## src/rtl/mem_lsu_pkg.sv

```systemverilog
// Shared RV32I types for the load/store unit: word type, load/store funct3 codes
// and the LSU sequencing state.
package rv32i_types;

    typedef logic [31:0] rv32i_word;

    typedef enum logic [2:0] {
        lb  = 3'b000,
        lh  = 3'b001,
        lw  = 3'b010,
        lbu = 3'b100,
        lhu = 3'b101
    } load_funct3_t;

    typedef enum logic [2:0] {
        sb = 3'b000,
        sh = 3'b001,
        sw = 3'b010
    } store_funct3_t;

    typedef enum logic [1:0] {
        IDLE = 2'b00,
        BUSY = 2'b01,
        DONE = 2'b10
    } lsu_state_t;

endpackage

```

## src/rtl/mem_lsu_if.sv

```systemverilog
// Data-memory request/response bus between the LSU (master) and the data memory (slave).
interface mem_lsu_if;
    import rv32i_types::*;

    rv32i_word   dmem_address;
    logic        dmem_read;
    logic        dmem_write;
    logic [3:0]  dmem_wmask;
    rv32i_word   dmem_wdata;
    rv32i_word   dmem_rdata;
    logic        dmem_resp;

    modport master (
        output dmem_address, dmem_read, dmem_write, dmem_wmask, dmem_wdata,
        input  dmem_rdata, dmem_resp
    );

    modport slave (
        input  dmem_address, dmem_read, dmem_write, dmem_wmask, dmem_wdata,
        output dmem_rdata, dmem_resp
    );
endinterface

```

## src/rtl/mem_lsu_load_extend.sv

```systemverilog
// Combinational load extraction: selects the byte/halfword addressed by bit_shift
// from the raw memory word and sign- or zero-extends it.
module load_extend
    import rv32i_types::*;
(
    input  logic [2:0] funct3,
    input  logic [1:0] bit_shift,
    input  rv32i_word  rdata,
    output rv32i_word  result
);

    logic [7:0]  byte_sel;
    logic [15:0] half_sel;

    always_comb begin
        byte_sel = rdata[{bit_shift, 3'b000} +: 8];
        half_sel = bit_shift[1] ? rdata[31:16] : rdata[15:0];
        result   = rdata;
        case (load_funct3_t'(funct3))
            lb:      result = {{24{byte_sel[7]}}, byte_sel};
            lbu:     result = {24'h000000, byte_sel};
            lh:      result = {{16{half_sel[15]}}, half_sel};
            lhu:     result = {16'h0000, half_sel};
            lw:      result = rdata;
            default: result = rdata;
        endcase
    end

endmodule

```

## src/rtl/mem_lsu.sv

```systemverilog
// MEM-stage load/store unit: issues one data-memory access per load/store,
// stalls the pipeline until the response, then presents the extended result.
//
// state | meaning
// IDLE  | no access outstanding; a valid load/store launches one
// BUSY  | strobe held on the dmem bus, waiting for dmem_resp
// DONE  | result valid for one cycle; pipeline released
module mem_lsu
    import rv32i_types::*;
(
    input  logic        clk,
    input  logic        rst,
    input  logic        mem_read,
    input  logic        mem_write,
    input  logic [2:0]  funct3,
    input  logic        trap_in,
    input  rv32i_word   addr_aligned,
    input  logic [1:0]  bit_shift,
    input  logic [3:0]  wmask_in,
    input  rv32i_word   write_data,
    mem_lsu_if.master   dmem,
    output logic        stall,
    output rv32i_word   load_data,
    output logic        done,
    output rv32i_word   mem_rdata_rvfi,
    output rv32i_word   mem_wdata_rvfi
);

    lsu_state_t state, next_state;

    logic       req;
    logic       read_q, write_q, is_store_q;
    logic [2:0] funct3_q;
    logic [1:0] bit_shift_q;
    logic [3:0] wmask_q;
    rv32i_word  address_q, wdata_q;
    rv32i_word  load_data_q, rdata_rvfi_q, wdata_rvfi_q;
    rv32i_word  extended;

    assign req = (mem_read | mem_write) & ~trap_in;

    load_extend u_load_extend (
        .funct3    (funct3_q),
        .bit_shift (bit_shift_q),
        .rdata     (dmem.dmem_rdata),
        .result    (extended)
    );

    always_ff @(posedge clk or posedge rst) begin
        if (rst) state <= IDLE;
        else     state <= next_state;
    end

    always_comb begin
        next_state = state;
        stall      = 1'b0;
        case (state)
            IDLE: begin
                if (req) begin
                    stall      = 1'b1;
                    next_state = BUSY;
                end
            end
            BUSY: begin
                stall = 1'b1;
                if (dmem.dmem_resp) next_state = DONE;
            end
            DONE:    next_state = IDLE;
            default: next_state = IDLE;
        endcase
    end

    // Stores win over loads when both flags are set; loads never drive a byte mask.
    always_ff @(posedge clk or posedge rst) begin
        if (rst) begin
            read_q       <= 1'b0;
            write_q      <= 1'b0;
            is_store_q   <= 1'b0;
            funct3_q     <= 3'b000;
            bit_shift_q  <= 2'b00;
            wmask_q      <= 4'b0000;
            address_q    <= '0;
            wdata_q      <= '0;
            load_data_q  <= '0;
            rdata_rvfi_q <= '0;
            wdata_rvfi_q <= '0;
        end else begin
            if (state == IDLE && req) begin
                read_q      <= mem_read & ~mem_write;
                write_q     <= mem_write;
                is_store_q  <= mem_write;
                funct3_q    <= funct3;
                bit_shift_q <= bit_shift;
                address_q   <= addr_aligned;
                wmask_q     <= mem_write ? wmask_in : 4'b0000;
                wdata_q     <= mem_write ? (write_data << {bit_shift, 3'b000}) : '0;
            end
            if (state == BUSY && dmem.dmem_resp) begin
                read_q       <= 1'b0;
                write_q      <= 1'b0;
                rdata_rvfi_q <= dmem.dmem_rdata;
                wdata_rvfi_q <= wdata_q;
                load_data_q  <= is_store_q ? '0 : extended;
            end
        end
    end

    assign dmem.dmem_read    = read_q;
    assign dmem.dmem_write   = write_q;
    assign dmem.dmem_address = address_q;
    assign dmem.dmem_wmask   = wmask_q;
    assign dmem.dmem_wdata   = wdata_q;

    assign done           = (state == DONE);
    assign load_data      = load_data_q;
    assign mem_rdata_rvfi = rdata_rvfi_q;
    assign mem_wdata_rvfi = wdata_rvfi_q;

endmodule

```

## src/flat_wrapper.sv

```systemverilog
// flat-port wrapper written by rule: the top's interface ports become plain ports
module mem_lsu_flat import rv32i_types::*;
  (clk, rst, mem_read, mem_write, funct3, trap_in, addr_aligned, bit_shift, wmask_in, write_data, stall, load_data, done, mem_rdata_rvfi, mem_wdata_rvfi, dmem_dmem_address, dmem_dmem_read, dmem_dmem_write, dmem_dmem_wmask, dmem_dmem_wdata, dmem_dmem_rdata, dmem_dmem_resp);
  mem_lsu_if dmem_i ();
  input  logic clk;
  input  logic rst;
  input  logic mem_read;
  input  logic mem_write;
  input  logic [2:0] funct3;
  input  logic trap_in;
  input  rv32i_word addr_aligned;
  input  logic [1:0] bit_shift;
  input  logic [3:0] wmask_in;
  input  rv32i_word write_data;
  output logic stall;
  output rv32i_word load_data;
  output logic done;
  output rv32i_word mem_rdata_rvfi;
  output rv32i_word mem_wdata_rvfi;
  output wire logic [$bits(dmem_i.dmem_address)-1:0] dmem_dmem_address;
  output wire logic [$bits(dmem_i.dmem_read)-1:0] dmem_dmem_read;
  output wire logic [$bits(dmem_i.dmem_write)-1:0] dmem_dmem_write;
  output wire logic [$bits(dmem_i.dmem_wmask)-1:0] dmem_dmem_wmask;
  output wire logic [$bits(dmem_i.dmem_wdata)-1:0] dmem_dmem_wdata;
  input wire logic [$bits(dmem_i.dmem_rdata)-1:0] dmem_dmem_rdata;
  input wire logic [$bits(dmem_i.dmem_resp)-1:0] dmem_dmem_resp;
  assign dmem_dmem_address = dmem_i.dmem_address;
  assign dmem_dmem_read = dmem_i.dmem_read;
  assign dmem_dmem_write = dmem_i.dmem_write;
  assign dmem_dmem_wmask = dmem_i.dmem_wmask;
  assign dmem_dmem_wdata = dmem_i.dmem_wdata;
  assign dmem_i.dmem_rdata = dmem_dmem_rdata;
  assign dmem_i.dmem_resp = dmem_dmem_resp;
  mem_lsu u_core (.clk(clk), .rst(rst), .mem_read(mem_read), .mem_write(mem_write), .funct3(funct3), .trap_in(trap_in), .addr_aligned(addr_aligned), .bit_shift(bit_shift), .wmask_in(wmask_in), .write_data(write_data), .dmem(dmem_i), .stall(stall), .load_data(load_data), .done(done), .mem_rdata_rvfi(mem_rdata_rvfi), .mem_wdata_rvfi(mem_wdata_rvfi));
endmodule
```

## config.mk

```make
export PLATFORM = ihp-sg13g2
export DESIGN_NAME = mem_lsu_flat
export DESIGN_NICKNAME = d
export VERILOG_FILES = /design/src/rtl/mem_lsu_pkg.sv /design/src/rtl/mem_lsu_if.sv /design/src/rtl/mem_lsu_load_extend.sv /design/src/rtl/mem_lsu.sv /design/src/flat_wrapper.sv
export SDC_FILE = /design/constraint.sdc
export NUM_CORES = 1
export LEC_CHECK = 0
export ABC_CLOCK_PERIOD_IN_PS = 3600
export BUFFER_PORTS_ARGS = -buffer_cell sg13g2_buf_2
export CORE_ASPECT_RATIO = 1.75
export CORE_MARGIN = 22
export CORE_UTILIZATION = 50
export CTS_BUF_LIST = sg13g2_buf_16
export DETAILED_ROUTE_END_ITERATION = 10
export GPL_TIMING_DRIVEN = 0
export PLACE_DENSITY = 0.79
export SYNTH_ARGS = -nofsm -noshare
export SYNTH_HDL_FRONTEND = slang
export SYNTH_SLANG_ARGS = --single-unit
```

## constraint.sdc

```tcl
create_clock -name clk -period 3.6 [get_ports clk]
set_input_delay 0.18 -clock clk [delete_from_list [all_inputs] [get_ports clk]]
set_output_delay 0.18 -clock clk [all_outputs]
set_load 0.02 [all_outputs]
```

==> results of run 1 <==
[report_power, final]
part | switching, mW | total [mW] | internal, mW
combinational | 1.09 | 2.00 | 0.911
clock | 0.756 | 2.74 | 1.98
sequential | 0.256 | 3.84 | 3.58
total | 2.10 | 8.57 | 6.47
[per-stage QoR]
step           hold slack [ns]  worst slack [ns]  TNS, ns
6_report               0.05414             1.647        0
3_3_place_gp            0.2717           -0.8671  -135.67
2_1_floorplan           0.2615            0.2555        0
4_1_cts                0.01712             1.602        0
5_1_grt                0.02267             1.539        0
3_5_place_dp            0.2793             1.806        0
[critical path, stage by stage (launching register included)]
cell and delay (ns):
dfrbpq_1 0.20, nor3_2 0.26, o21ai_1 0.09, buf_4 0.13, buf_16 0.09, buf_1 0.23, buf_8 0.15, buf_1 0.17
nand2_1 0.06, buf_2 0.11
[registers in the layout, indices dropped and copies added (netlist names)]
| name | flops |
|---|---|
| u_core.state | 2 |
| u_core.dmem.dmem_wmask | 4 |
| u_core.dmem.dmem_address | 32 |
| u_core.dmem.dmem_write | 1 |
| u_core.mem_rdata_rvfi | 32 |
| u_core.dmem.dmem_read | 1 |
| u_core.funct3_q | 3 |
| u_core.load_data | 32 |
| u_core.bit_shift_q | 2 |
| u_core.is_store_q | 1 |
| u_core.dmem.dmem_wdata | 32 |
| u_core.mem_wdata_rvfi | 32 |
[layout make-up]
class                           count  area share [%]
Buffer                             48           4.174
Clock buffer                       49           11.24
Timing Repair Buffer              346           15.22
Multi-Input combinational cell    413           25.44
Sequential cell                   174           43.10
Clock inverter                     14          0.3853
Inverter                           15          0.4495
[cells by family after synthesis]
logic type	after synthesis	synth area share, %
AO/OA/AOI/OAI	91	6.918
buffers and inverters	63	6.320
flip-flops	174	58.91
multiplexers	133	16.82
AND/OR/NAND/NOR	189	11.03
[metal layers]
layer,GRT usage [%],vias up,share of wire [%]
Metal5,0,-,0
Metal4,0.6571,0,4.7
Metal3,15.71,247,40
Metal2,31.00,3152,55
Metal1,-,3237,-
[placed cells by master, fill, tap and decap left out, drive strengths merged]
| cell | count |
|---|---|
| o21ai | 31 |
| a21oi | 11 |
| nand2 | 110 |
| and2 | 5 |
| nand2b | 4 |
| nor2b | 11 |
| a221oi | 12 |
| and3 | 2 |
| inv | 29 |
| nor3 | 3 |
| a22oi | 16 |
| buf | 443 |
| nor2 | 5 |
| nand3b | 3 |
| nand4 | 15 |
| or2 | 3 |
| mux4 | 1 |
| mux2 | 132 |
| nand3 | 28 |
| dfrbpq | 174 |
| a21o | 21 |
[how the worst max path moves through the flow]
stage / start / end / slack, ns / depth (start not counted)
2_1_floorplan: rst / u_core.bit_shift_q[0]$_DFFE_PP0P_ / 0.26 / 1
3_5_place_dp: u_core.state[1]$_DFFE_PP0P_ / u_core.mem_rdata_rvfi[2]$_DFFE_PP0P_ / 1.81 / 9
4_1_cts: u_core.state[0]$_DFFE_PP0P_ / stall / 1.60 / 9
3_3_place_gp: rst / u_core.dmem.dmem_address[7]$_DFFE_PP0P_ / -0.87 / 2
5_1_grt: u_core.state[0]$_DFFE_PP0P_ / stall / 1.54 / 9
6_report: u_core.state[0]$_DFFE_PP0P_ / stall / 1.65 / 9
==> flow_summary.yaml, run 1 <==
status:
  run_status: "complete, but fails checks"
  violations: "max-fanout violations"
global_routing:
  grtUsageTotal_pct: 11.44
  grt_remaining_overflow: 0
  grt_max_degree: 17
  grt_pass1_vias: 6757
  grt_antenna_before_repair: 0
  grt_pass1_wl_um: 56120
sta:
  min_period_over_period_pct: 54.25
  drv_fanout: 1
  minimum_clock_period_ns: 1.953
  grt_setup_unrepaired: "no"
  setup_violations: 0
  worst_slew_pin_slew_ns: 0.3237
  clock.fmax_mhz: 512.0
  relative_slew_margins_pct: 87.09
  timing_max_transition_violations_final: 0
  final.setup_skew_ns: 0.006517
  final_hold_viol_count: 0
die:
  chip_height_um: 269.0
  die_area_mm2: 0.04644
  floorplan.initialDensity_pct: 50.63
  taps: 0
  placementRows: 59
  io_pins: 279
  dieWidth_um: 172.6
  coreArea_mm2: 0.02858
routing:
  routed-wl-metal3_um: 15990
  detailroute.via_count: 6636
  drt_first_pass_iters: 5
  routedLengthmetal2_um: 22030
  post-route-drc-count: 0
  wl_per_cell_um: 37.70
  viasPerCell: 6.266
  initialDrtViolationCount: 469
  metal4RoutedLength_um: 1896
  ant_nets: 0
  route.final.wire_length_um: 39920
placement:
  buffer_ports.inserted: 275
  dp_cells: 996
  cell_area_after_placement_mm2: 0.01748
  finalWeightedCongestion: 0.5928
  detailedPlacementHpwl_um: 32540
cts:
  numCtsBuffers: 49
  postCtsHoldBufs: 0
  cts_root_buf: "buf_16"
  worst_skew_pair_later_pin_latency_ns: 0.28
  clockBufferDepth: 3
  cts_tree: "built"
  cts_resized: 0
  postCtsSetupRepairBufs: 0
  cts_num_sinks: 174
  cts_htree_levels: 5
  clkSlewWorstSetupHoldPaths_ns: 0.02
final_layout:
  layout.core_utilization_pct: 69.20
  multi_input_area_mm2: 0.005031
  seq_area_mm2: 0.008524
  fillers: 1225
  final_net_count: 1158
  fin_cells: 1059
  final_area_mm2: 0.01978
  final_layout_size_suffix_gt1_share_pct: 36.07
  area.growth.synth_to_final_pct: 36.69
  antenna_cells_inserted: 0
power:
  power_per_cell_area_mw_per_mm2: 433.5
  cellLeakagePower_nw: 747.3
  ir_worst_vdd_mv: 9.513
  fin_total_pwr_mw: 8.573
synth:
  synth.ff_latch_count: 174
  synthesis.area_per_instance_um2: 22.26
  synth.top_cell.area_share_pct: 58.91
  synthesis.nets: 761
  synth_area_leader_cell: "dfrbpq_1"
  synth.area.top_cells: "dfrbpq_1 (59%), mux2_1 (17%), nand2_1 (5.5%), buf_8 (2.8%), o21ai_1 (1.9%)"
  yosys_warnings: 1
  syn-cell-area_mm2: 0.01447
  post-synth-top-count-cell: "dfrbpq_1"
  mapped_cells: 650
  synth_cell_type_count: 32
  synth-main-ff-cell: "dfrbpq_1"
  synth_commonest_cells: "dfrbpq_1 (174), mux2_1 (132), nand2_1 (109), o21ai_1 (31), nand3_1 (28)"
  ys_seq_area_share_pct: 58.91
critical_path:
  critical_path_peak_fanout: 8
  r2r_start: "u_core.state[1]$_DFFE_PP0P_"
  rrSetupSlack_ns: 1.76
  timing.critical_path.from_type: "flip-flop"
  worst_setup_path_end_kind: "output pin"
  worst_r2r_path_depth: 9
  timing.setup.critical_path_class: "reg -> out"
  end_of_the_worst_register_to_register_path: "u_core.mem_rdata_rvfi[2]$_DFFE_PP0P_"
  timing.critical_path.arrival_ns: 1.77
  worst-endpoint-required_ns: 3.42
min_path:
  timing.hold.worst.start: "dmem_dmem_resp"
  worst_hold_path.endpoint: "u_core.state[0]$_DFFE_PP0P_"
  hp-class: "in -> reg"
  worstHoldPathCells: 2
run:
  drv_cap: 0
Power figures use the tool's default switching activity.
==> inputs of run 2 (changes only) <==
ABC_CLOCK_PERIOD_IN_PS = 1700   (was 3600)
CORE_UTILIZATION = 47   (was 50)
PLACE_DENSITY = 0.77   (was 0.79)
clock period = 1.7 ns   (was 3.6 ns; I/O delays follow)
==> run 2 against run 1 <==
Against the previous run:
- the flow still finishes with violations (max-fanout violations)
- register-to-register slack worse by 1.6 ns
- non-clock buffer count is 76 higher
- sequential share of layout area is 2.6 points lower
- cell area is 6.3% higher
- clock-buffer cell count stayed put
- largest cell class unchanged
- largest power group unchanged
==> flow_summary.yaml, run 2 (synthesis gave the netlist of run 1 again) <==
status:
  run_status: "complete, but fails checks"
  violations: "max-fanout violations"
final_layout:
  antenna_cells_inserted: 0
  area.growth.synth_to_final_pct: 45.35
  final_layout_size_suffix_gt1_share_pct: 34.10
  final_cell_mix: "buf_2 (291), dfrbpq_1 (174), mux2_1 (132), nand2_1 (109), dlygate4sd3_1 (76)"
  layout.core_utilization_pct: 68.85
  final_area_mm2: 0.02103
  final_net_count: 1234
  mostFrequentLayoutCell: "buf_2"
min_path:
  timing.hold.worst.start: "dmem_dmem_rdata[8]"
  worstHoldPathCells: 2
  hp-class: "in -> reg"
  worst_hold_path.endpoint: "u_core.mem_rdata_rvfi[8]$_DFFE_PP0P_"
placement:
  cell_area_after_placement_mm2: 0.01748
  detailedPlacementHpwl_um: 32400
  finalWeightedCongestion: 0.6155
  post-place-ws_ns: -0.06366
  buffer_ports.inserted: 275
die:
  die_area_mm2: 0.04877
  chip_height_um: 276.1
  floorplan.initialDensity_pct: 47.37
  dieWidth_um: 176.6
  taps: 0
  placementRows: 61
  coreArea_mm2: 0.03055
  io_pins: 279
sta:
  grt_setup_unrepaired: "no"
  post_route_setup_slack_ns: 0.08588
  drv_fanout: 1
  final_hold_viol_count: 0
  hold_ws_ns: 0.04076
  min_period_over_period_pct: 94.95
  relative_slew_margins_pct: 88.18
  worst_slew_pin_slew_ns: 0.2964
  timing_max_transition_violations_final: 0
  minimum_clock_period_ns: 1.614
  final.setup_skew_ns: 0.01246
  setup_violations: 0
  clock.fmax_mhz: 619.5
routing:
  detailroute.via_count: 7169
  initialDrtViolationCount: 549
  drt_first_pass_iters: 4
  wl_per_cell_um: 37.69
  ant_nets: 0
  route.final.wire_length_um: 42780
  post-route-drc-count: 0
  viasPerCell: 6.316
global_routing:
  grt_pass1_vias: 7134
  grt_remaining_overflow: 0
  grt_max_degree: 17
  grt_pass1_wl_um: 59310
  grtUsageTotal_pct: 11.30
  grt_antenna_before_repair: 0
power:
  ir_worst_vdd_mv: 19.80
  cellLeakagePower_nw: 823.1
  power_per_cell_area_mw_per_mm2: 874.0
  fin_total_pwr_mw: 18.38
cts:
  cts_htree_levels: 5
  cts_num_sinks: 174
  numCtsBuffers: 49
  cts_root_buf: "buf_16"
  clkSlewWorstSetupHoldPaths_ns: 0.02
  clockBufferDepth: 3
  worst_skew_pair_later_pin_latency_ns: 0.30
  cts_tree: "built"
critical_path:
  worst_setup_path_end_kind: "output pin"
  timing.critical_path.arrival_ns: 1.53
  timing.critical_path.from_type: "input pin"
  critical_path_peak_fanout: 8
  timing.setup.critical_path_class: "in -> out"
  r2r_start: "u_core.state[1]$_DFFE_PP0P_"
  end_of_the_worst_register_to_register_path: "u_core.mem_rdata_rvfi[2]$_DFFE_PP0P_"
  worst-endpoint-required_ns: 1.62
  worst_r2r_path_depth: 9
  rrSetupSlack_ns: 0.13
run:
  drv_cap: 0
-- run 2: how the worst max path moves through the flow --
stage	startpoint	endpoint	slack, ns
after CTS	mem_write	stall	0.01
after global routing	mem_write	stall	0.01
after global placement	rst	u_core.dmem.dmem_address[23]$_DFFE_PP0P_	0.21
final	mem_write	stall	0.09
after detailed placement	u_core.state[1]$_DFFE_PP0P_	u_core.mem_rdata_rvfi[3]$_DFFE_PP0P_	-0.06
after floorplan	rst	u_core.bit_shift_q[0]$_DFFE_PP0P_	0.65
-- run 2: critical path, stage by stage --
cell and delay, ns:
dlygate4sd3_1 0.38, buf_8 0.10, o21ai_1 0.10, buf_4 0.15
buf_16 0.09, buf_2 0.19, buf_8 0.13, buf_2 0.13
nand2_1 0.06, buf_2 0.11
-- run 2: final cells by class --
cell class / count / area [µm²]
clock inverter: 14 / 76.20
multi-input combinational: 413 / 5031
sequential: 174 / 8524
buffer: 48 / 825.6
timing repair buffer: 422 / 4258
fill: 1276 / 9515
inverter: 15 / 94.35
clock buffer: 49 / 2223
-- run 2: repair_timing --
| item | in CTS | in global routing |
|---|---|---|
| hold buffers | 66 | 10 |
| endpoints found under the hold margin | 69 | 11 |
| setup buffers | 1 | 0 |
| gates resized for setup | 3 | 1 |
| cloned | 0 | 0 |
| endpoints found under the setup margin | 11 | 1 |
| pin swaps | 1 | 0 |
-- run 2: report_power, final --
group	internal, mW	switching [mW]
combinational	2.03	2.35
clock	4.20	1.63
sequential	7.58	0.588
-- run 2: metrics by stage --
stage	TNS (ns)	instances
after CTS	0	1125
final	0	1135
after global routing	0	1135
after floorplan	0	650
after detailed placement	-0.1326	995
after global placement	0	925
-- run 2: routing by layer --
metal / routed length [µm] / global-route usage [%] / vias up
Metal1: - / - / 3391
Metal2: 23400 / 30.46 / 3502
Metal3: 16970 / 15.69 / 276
Metal4: 2411 / 0.8290 / 0
Metal5: 0 / 0 / -
==> inputs of run 3 (changes only) <==
CORE_ASPECT_RATIO = 1.4   (was 1.75)
==> run 3 against run 2 <==
Against the previous run:
- the flow still finishes with violations (max-fanout violations)
- largest cell class unchanged
- via count shrank 3.8%
- critical path depth is 1 lower
- global-route usage shrank 0.22 points
- combinational power fell by 2%
==> flow_summary.yaml, run 3 (synthesis gave the netlist of run 1 again) <==
final_layout:
  antenna_cells_inserted: 0
  final_net_count: 1222
  final_cell_mix: "buf_2 (290), dfrbpq_1 (174), mux2_1 (132), nand2_1 (109), buf_1 (72)"
  mostFrequentLayoutCell: "buf_2"
  fin_cells: 1123
  area.growth.synth_to_final_pct: 43.92
  fillers: 1278
  final_layout_size_suffix_gt1_share_pct: 34.37
  layout.core_utilization_pct: 69.01
global_routing:
  grt_antenna_before_repair: 0
  grt_max_degree: 17
  grt_remaining_overflow: 0
  grt_pass1_wl_um: 58340
  grtUsageTotal_pct: 11.09
  grt_pass1_vias: 7029
die:
  floorplan.initialDensity_pct: 47.95
  taps: 0
  dieWidth_um: 192.3
  placementRows: 54
  chip_height_um: 251.6
  io_pins: 279
  die_area_mm2: 0.04838
  coreArea_mm2: 0.03018
routing:
  route.final.wire_length_um: 40640
  ant_nets: 0
  post-route-drc-count: 0
  viasPerCell: 6.142
  initialDrtViolationCount: 449
  wl_per_cell_um: 36.19
  drt_first_pass_iters: 5
  detailroute.via_count: 6898
sta:
  grt_setup_unrepaired: "no"
  timing_max_transition_violations_final: 0
  totalNegativeSetupSlack_ns: 0
  min_period_over_period_pct: 94.60
  worst_slew_pin_slew_ns: 0.2745
  minimum_clock_period_ns: 1.608
  clock.fmax_mhz: 621.8
  relative_slew_margins_pct: 89.05
  drv_fanout: 1
  final.setup_skew_ns: 0.005110
  final_hold_viol_count: 0
  setup_violations: 0
status:
  violations: "max-fanout violations"
  run_status: "complete, but fails checks"
power:
  cellLeakagePower_nw: 805.3
  power_per_cell_area_mw_per_mm2: 876.6
  ir_worst_vdd_mv: 10.62
placement:
  buffer_ports.inserted: 275
  finalWeightedCongestion: 0.6040
  detailedPlacementHpwl_um: 31540
  dp_cells: 996
run:
  drv_cap: 0
cts:
  cts_tree: "built"
  cts_htree_levels: 5
  cts_root_buf: "buf_16"
  numCtsBuffers: 49
  clkSlewWorstSetupHoldPaths_ns: 0.02
  cts_num_sinks: 174
  worst_skew_pair_later_pin_latency_ns: 0.28
  clockBufferDepth: 3
critical_path:
  worst_setup_path_end_kind: "output pin"
  timing.critical_path.arrival_ns: 1.52
  critical_path_peak_fanout: 8
  worst-endpoint-required_ns: 1.62
  timing.setup.critical_path_class: "reg -> out"
  timing.critical_path.from_type: "flip-flop"
min_path:
  hp-class: "in -> reg"
## run 3: report_power, final
part | internal, mW | total [mW] | switching (mW)
clock network | 4.20 | 5.80 | 1.60
logic | 2.01 | 4.31 | 2.30
registers | 7.58 | 8.14 | 0.560
total | 13.8 | 18.3 | 4.47
## run 3: path summary, 6_finish.rpt
check / from / endpoint / slack (ns) / depth (start not counted)
min in group asynchronous: rst / u_core.mem_rdata_rvfi[30]$_DFFE_PP0P_ / 0.34 / 4
setup / recovery: u_core.state[1]$_DFFE_PP0P_ / stall / 0.09 / 9
setup reg to reg: u_core.bit_shift_q[1]$_DFFE_PP0P_ / u_core.load_data[12]$_DFFE_PP0P_ / 0.10 / 8
hold reg to reg: u_core.dmem.dmem_wdata[14]$_DFFE_PP0P_ / u_core.dmem.dmem_wdata[14]$_DFFE_PP0P_ / 0.29 / 2
hold / removal: write_data[7] / u_core.dmem.dmem_wdata[7]$_DFFE_PP0P_ / 0.02 / 3
max in group asynchronous: rst / u_core.mem_wdata_rvfi[29]$_DFFE_PP0P_ / 0.65 / 7
## run 3: layout make-up
type                       instances  area [µm²]  area share (%)
clock inverter                    14       76.20          0.3659
clock buffer                      49        2223           10.67
multi-input combinational        413        5031           24.16
inverter                          15       94.35          0.4530
buffer                            48       825.6           3.964
sequential                       174        8524           40.93
timing repair buffer             410        4052           19.45
## run 3: worst max-delay path, stage by stage (launching register included)
cell      delay (ns)
dfrbpq_1        0.21
nor3_2          0.06
o21ai_1         0.05
buf_4           0.15
buf_16          0.09
buf_2           0.17
buf_8           0.13
buf_1           0.17
nand2_1         0.09
buf_2           0.13
## run 3: stage by stage
stage | total power [mW] | setup WS [ns] | hold WS, ns | cell area (µm²)
detailed placement | 12.37 | -0.05915 | 0.2512 | 17490
finish | 18.26 | 0.09174 | 0.01808 | 20830
global placement | 12.19 | 0.2098 | 0.2425 | 16970
global route | 18.88 | 0.005942 | 0.002436 | 20830
CTS | 18.29 | 0.06194 | 0.0002069 | 20820
floorplan | 10.45 | 0.6458 | 0.1665 | 14480
## run 3: repair_timing
| item | 4_1_cts | 5_1_grt |
|---|---|---|
| setup buffers | 1 | 0 |
| gates resized for setup | 2 | 1 |
| pin swaps | 1 | 0 |
| hold endpoints to repair | 63 | 0 |
| setup endpoints to repair | 9 | 8 |
| hold buffers | 63 | 0 |
## run 3: layer usage
layer | wire length [µm] | track usage [%]
Metal2 | 21790 | 29.39
Metal4 | 1548 | 0.1027
Metal5 | 0 | 0
Metal3 | 17300 | 16.36
